**config.mk**
```make
export PLATFORM = ihp-sg13g2
export DESIGN_NAME = pattern_hit_monitor
export DESIGN_NICKNAME = d
export VERILOG_FILES = /design/src/rtl/pattern_hit_monitor.sv
export SDC_FILE = /design/constraint.sdc
export NUM_CORES = 1
export LEC_CHECK = 0
export BUFFER_PORTS_ARGS = -buffer_cell sg13g2_buf_4
export CAP_MARGIN = 20
export CORE_AREA = 30 30 148 128
export CTS_CLUSTER_DIAMETER = 100
export CTS_CLUSTER_SIZE = 6
export DETAILED_ROUTE_END_ITERATION = 16
export DIE_AREA = 0 0 178 158
export GPL_TIMING_DRIVEN = 0
export SLEW_MARGIN = 20
export SYNTH_ARGS = -nofsm -noshare
export SYNTH_HDL_FRONTEND = slang
export SYNTH_SLANG_ARGS = --single-unit
```
**constraint.sdc**
```tcl
create_clock -name clk -period 2.6 [get_ports clk]
set_input_delay 0.39 -clock clk [delete_from_list [all_inputs] [get_ports clk]]
set_output_delay 0.39 -clock clk [all_outputs]
set_load 0.02 [all_outputs]
```
**src/rtl/pattern_hit_monitor.sv**
```systemverilog
// Counts rising edges of an upstream pattern flag and reports each hit with the
// clk-cycle gap since the previous hit through a single-entry valid/ready slot.
module pattern_hit_monitor #(
  parameter int CNT_W = 8,
  parameter int GAP_W = 8
) (
  input  logic             clk,
  input  logic             rst,
  input  logic             en,
  input  logic             clear,
  input  logic             pattern_detected,
  input  logic             evt_ready,
  output logic             evt_valid,
  output logic [GAP_W-1:0] evt_gap,
  output logic [CNT_W-1:0] hit_count,
  output logic             overrun
);

  // state      | meaning
  // IDLE       | monitor disabled, not counting
  // WAIT_FIRST | enabled, no reference hit taken yet
  // RUN        | enabled, reference hit taken, gap counter running
  typedef enum logic [1:0] {IDLE, WAIT_FIRST, RUN} state_t;

  localparam logic [GAP_W-1:0] GAP_MAX = '1;
  localparam logic [CNT_W-1:0] CNT_MAX = '1;

  state_t           state_q;
  logic             pd_q;
  logic             post_rst_q;
  logic [GAP_W-1:0] gap_q;

  logic             pd_prev_d;
  logic             hit_d;
  logic             accept_d;
  logic [GAP_W-1:0] hit_gap_d;

  // pd_q comes out of reset low; keep treating the previous level as low until
  // the first non-IDLE cycle so a flag already high at release still counts.
  assign pd_prev_d = pd_q & ~post_rst_q;
  assign hit_d     = pattern_detected & ~pd_prev_d & en & ~clear & (state_q != IDLE);
  assign hit_gap_d = (state_q == RUN) ? gap_q : '0;
  assign accept_d  = hit_d & (~evt_valid | evt_ready);

  always_ff @(posedge clk) begin
    if (rst) begin
      state_q    <= IDLE;
      pd_q       <= 1'b0;
      post_rst_q <= 1'b1;
      gap_q      <= '0;
      evt_valid  <= 1'b0;
      evt_gap    <= '0;
      hit_count  <= '0;
      overrun    <= 1'b0;
    end else begin
      pd_q <= pattern_detected;
      if (state_q != IDLE) begin
        post_rst_q <= 1'b0;
      end

      if (clear) begin
        hit_count <= '0;
        overrun   <= 1'b0;
        evt_valid <= 1'b0;
        gap_q     <= '0;
        state_q   <= en ? WAIT_FIRST : IDLE;
      end else begin
        if (accept_d) begin
          evt_valid <= 1'b1;
          evt_gap   <= hit_gap_d;
        end else if (evt_valid && evt_ready) begin
          evt_valid <= 1'b0;
        end

        if (hit_d && evt_valid && !evt_ready) begin
          overrun <= 1'b1;
        end

        if (hit_d && hit_count != CNT_MAX) begin
          hit_count <= hit_count + 1'b1;
        end

        if (!en) begin
          state_q <= IDLE;
          gap_q   <= '0;
        end else begin
          case (state_q)
            IDLE:       state_q <= WAIT_FIRST;
            WAIT_FIRST: if (hit_d) state_q <= RUN;
            RUN:        state_q <= RUN;
            default:    state_q <= IDLE;
          endcase

          if (hit_d) begin
            gap_q <= GAP_W'(1);
          end else if (state_q == RUN) begin
            if (gap_q != GAP_MAX) gap_q <= gap_q + 1'b1;
          end else begin
            gap_q <= '0;
          end
        end
      end
    end
  end

endmodule
```
==> Word level (Yosys, flattened, before mapping) <==
Index checks and enable logic that the tools add are counted.
Widths: inputs -> output; s select.
{ "totals": {"register_bits": 30, "inputBits": 6, "output_inout_bits": 18, "word_cells": 53} }
{ "op_classes": {"addsub": 2, "eq_ne": 6, "muxes": 11, "n_bitwise": 13, "n_reduce_logical": 12} }
{ "op_table": {"columns": ["op", "n"], "rows": [
  ["$add 8x1->8 const B", 2],
  ["$ne 8x8->1 const B", 2],
  ["$mux 8", 1],
  ["$and 1x1->1", 6],
  ["$mux 1", 6],
  ["$mux 2", 3],
  ["$not 1->1", 6],
  ["$pmux 2 s3", 1],
  ["$reduce_or 5->1", 1],
  ["$logic_and 1x1->1", 4],
  ["$ne 4x4->1 const B", 1],
  ["$reduce_bool 2->1", 2],
  ["$ne 3x2->1 const B", 1],
  ["$reduce_or 3->1", 1],
  ["$eq 2x1->1 const B", 1],
  ["$eq 2x2->1 const B", 1],
  ["$logic_not 2->1", 1],
  ["$reduce_and 2->1", 1],
  ["$reduce_or 2->1", 1],
  ["$logic_not 1->1", 1],
  ["$or 1x1->1", 1]
]} }

==> Depth between registers and ports, before layout <==
{ "depth": {"depth_word": 11, "depth_mapped": 6, "mapped_depth_nobuf": 4} }

==> Worst setup path after synthesis <==
No wires, ideal clock.
{ "synth_timing": {"kind": "in2reg", "startpoint": "input en", "endpoint": "register hit_count[3]", "setup_ns": 0.122, "t_arrival_ns": 1.059, "t_required_ns": 2.478, "setup_slack_ns": 1.419, "path_stages": 5, "path_buffers": 1, "path_cell_list": "nor2b_1 -> nand4_1 -> buf_2 -> nor4_1 -> mux2_1"} }
{ "synth_between": {"elab_chain_cells": 4} }
{ "synth_lines": {"columns": ["element", "line_no", "rtl"], "rows": [
  ["from (decl)", "9", "input logic en,"],
  ["$and 1x1->1 (3 in series)", "41", "assign hit_d = pattern_detected & ~pd_prev_d & en & ~clear & (state_q != IDLE);"],
  ["$logic_and 1x1->1", "79", "if (hit_d && hit_count != CNT_MAX) begin"],
  ["to (signal assigned)", "80", "hit_count <= hit_count + 1'b1;"],
  ["to (decl)", "15", "output logic [CNT_W-1:0] hit_count,"]
]} }
Every way passes these cells.
A chain may end at the register's enable or synchronous reset.

==> Final worst setup path <==
{ "layout_timing": {"startpoint": "input en", "endpoint": "register evt_gap[5]"} }
{ "layout_between": {"elab_chain_cells": 5} }
{ "layout_lines": {"columns": ["element", "line_no", "rtl"], "rows": [
  ["$and 1x1->1 (3 in series)", "41", null],
  ["$and 1x1->1", "43", "assign accept_d = hit_d & (~evt_valid | evt_ready);"],
  ["$reduce_and 2->1 (no line)", null, null],
  ["to (signal assigned)", "70", "evt_gap <= hit_gap_d;"],
  ["to (decl)", "14", "output logic [GAP_W-1:0] evt_gap,"]
]} }
Every way passes these cells.

==> out/qor.txt <==
Status: complete, no violations
Initial antenna violation count: 0
Fmax: 0.776 GHz
Peak supply drop: 3.82 mV
DRC Markers: 0
P_int: 0.764 mW
Startpoint Class: primary input
GPL Wtd Cong: 0.479
LEAKAGE: 488 nW
Via density: 5.48
Switching portion of total power: 14.3%
Max stage delay on crit path: 0.18 ns
Ordered cell list for the critical path: buf_4 > nor2b_1 > and4_1 > buf_4 > buf_8 > buf_1 > nand4_1 > a21oi_1
N_taps: 0
Largest net degree at the start of global routing: 9
Metal2 WL: 2.60 mm
Layout net count: 239
Worst path top cell family by delay: simple AND/OR/NAND/NOR gates
Setup tns final: 0 ns
Metal4 wire length: 47 um
Vias in the first global route: 1329
Combinational share of power: 3.0%
Reg2reg end: evt_gap[5]$_SDFFE_PP0P_
R2R cell count: 7
Synth Register Bits: 30
Die X: 178 um
Ranking of synthesized cells by area: dfrbpq_1, a21oi_1, nand4_1
Min-Delay Startpoint: overrun$_SDFFE_PP0P_
Highest metal used: Metal4
Slew @ Worst Pin: 0.312 ns
Post-CTS Hold Buffers: 0
Fin crit share: 49.5%
Setup Buffers After CTS: 0
Worst hold path cell count: 2
Hold endpoint: overrun$_SDFFE_PP0P_
FF/Latch Area: 0.00147 sq mm
Ys flop type: dfrbpq_1
DR pass1 iterations: 4
Worst R2R Start: state_q[1]$_SDFFE_PP0P_
Metal3 WL: 2.72 mm
Die area: 0.0281 sq mm
Ratio of cells with drive above 1 in the final layout: 17.2%
Hold crit path type: reg -> reg
Buf/Inv on CP: 4
Starting Density: 24.6%
Worst-path maximum fanout: 8
Crit path arrival time: 1.38 ns
Setup violators final: 0
CP Launch Point: en
CTS tree: built
Synth top cells by count: dfrbpq_1, a21oi_1, o21ai_1
Slowest cell on crit path: and4_1
Most area-hungry cell type in the Yosys netlist: dfrbpq_1
Die height: 158 um
Total gr overflow: 0
Synth Warn #: 1
Placeable Area: 0.0111 sq mm
H-tree lvl count: 3
Seq/Total Area, Yosys: 53.8%
Final Hold Viols: 0
Routed len/inst: 23.0 um
Clock transition at the registers of the reported paths: 0.04 ns
Netlist cell types: 30
Cell area after synthesis: 0.00273 sq mm
Required @ worst endpoint: 2.69 ns
Crit path kind: in -> reg
Worst setup EP type: flop
Reg2Reg Setup Slack: 1.37 ns
Antenna diodes: 0
First-pass GRT wire length: 8.29 mm
Post_cts resized: 0
Sequential Power Share: 70.3%
Most numerous cell in the Yosys netlist: dfrbpq_1
IO Count: 24
Worst skew pair latency: 0.22 ns
CTS sink cnt: 30
Worst slew margin: 87.5%
Yosys top cell area share: 53.8%
Area Growth Syn to Fin: 27.0%
Multi-input logic area: 0.00110 sq mm
Dpl hpwl: 4.21 mm
Final worst path period need: 1.29 ns
Clk pwr share: 26.8%
Cells after synthesis: 163
Drt initial violations: 68
DRT Wirelength: 5.37 mm
Routed Antenna Nets: 0
Gr usage total: 2.75%
P_sw: 0.127 mW
Clk root buf: buf_4
Num CTS Buffers: 9
PortBufs: 23
Avg Synthesized Cell Area: 16.8 sq um
Fill count: 747
RSZ-0062 raised after global routing: no
Via Count: 1278
Max-Cap Viols: 0
Pwr dens: 257 mW/mm^2
Max-fanout violation count: 0
Cell repeated most along the worst path: buf_4
Post-route setup slack: 1.31 ns
Max Slew Vio Count: 0
Total power: 0.892 mW
Setup slack at placement: 1.10 ns
Longest Clk Path Bufs: 2
Clock skew: 0.00458 ns
# rows: 25
[stage by stage]
| step | hold WS (ns) | utilization, % | instance area, sq um | instances |
|---|---|---|---|---|
| 3_5_place_dp | 0.278 | 29.9 | 3330 | 222 |
| 4_1_cts | 0.289 | 31.2 | 3470 | 233 |
| 2_1_floorplan | 0.274 | - | 2940 | 192 |
| 6_report | 0.285 | 31.2 | 3470 | 233 |
| 3_3_place_gp | 0.279 | 29.5 | 3280 | 215 |
| 5_1_grt | 0.314 | 31.2 | 3470 | 233 |
[layer usage]
layer   vias up  track usage, %
Metal1      710               -
Metal2      563            5.98
Metal3        5            5.08
Metal4        0               0
Metal5        -               0
[area by class of cell]
type	instances	share of cell area, %
Multi-Input combinational cell	112	31.8
Clock inverter	2	0.314
Clock buffer	9	3.77
Tie cell	30	6.28
Timing Repair Buffer	30	11.1
Sequential cell	30	42.4
Inverter	11	1.73
Buffer	9	2.67
[worst min-delay path: stages (launching register included)]
cell and delay [ns]:
dfrbpq_1 0.18, a21oi_1 0.04, nor2_1 0.03
[power groups by stage]
stage | clock network, mW | logic [mW] | registers, mW
2_1_floorplan | 0 | 0.0153 | 0.633
3_3_place_gp | 0 | 0.0244 | 0.633
3_5_place_dp | 0 | 0.0261 | 0.634
4_1_cts | 0.247 | 0.0262 | 0.627
5_1_grt | 0.266 | 0.0297 | 0.626
6_report | 0.239 | 0.0265 | 0.627
[state kept, by name, summed over array words and instances (netlist names)]
signal	cells
gap_q	8
hit_count	8
post_rst_q	1
evt_gap	8
state_q	2
pd_q	1
evt_valid	1
overrun	1
[kinds of logic after synthesis]
| logic type | synth area share, % |
|---|---|
| XOR/XNOR | 0.531 |
| other | 0.266 |
| AO/OA/AOI/OAI | 12.0 |
| flip-flops | 53.8 |
| AND/OR/NAND/NOR | 25.9 |
| multiplexers | 1.99 |
| buffers and inverters | 5.58 |
[worst max path at each step]
stage | to | slack [ns] | cells past startpoint
after floorplan | hit_count[3]$_SDFFE_PP0P_ | 1.42 | 5
after global placement | hit_count[3]$_SDFFE_PP0P_ | 1.26 | 6
after detailed placement | evt_gap[5]$_SDFFE_PP0P_ | 1.10 | 8
after CTS | evt_gap[5]$_SDFFE_PP0P_ | 1.33 | 8
after global routing | evt_gap[1]$_SDFFE_PP0P_ | 1.26 | 8
final | evt_gap[5]$_SDFFE_PP0P_ | 1.31 | 8
[layout by cell type (no fill, tap or decap)]
master    instances
buf_4            33
dfrbpq_1         30
tiehi            30
a21oi_1          17
o21ai_1          16
nand4_1          14
inv_1            13
buf_1            12
nor2_1           12
nor2b_1           7
nand2_1           7
nor3_1            7
nand3_1           6
and2_1            4
and4_1            3
mux2_1            3
nand2b_1          2
or2_1             2
buf_2             2
and3_1            2
nand3b_1          2
buf_8             1
nor2_2            1
a21o_1            1
nor3_2            1
or4_2             1
xor2_1            1
nor4_1            1
or3_2             1
a221oi_1          1
Note: power is estimated with default switching activity, not from simulation.
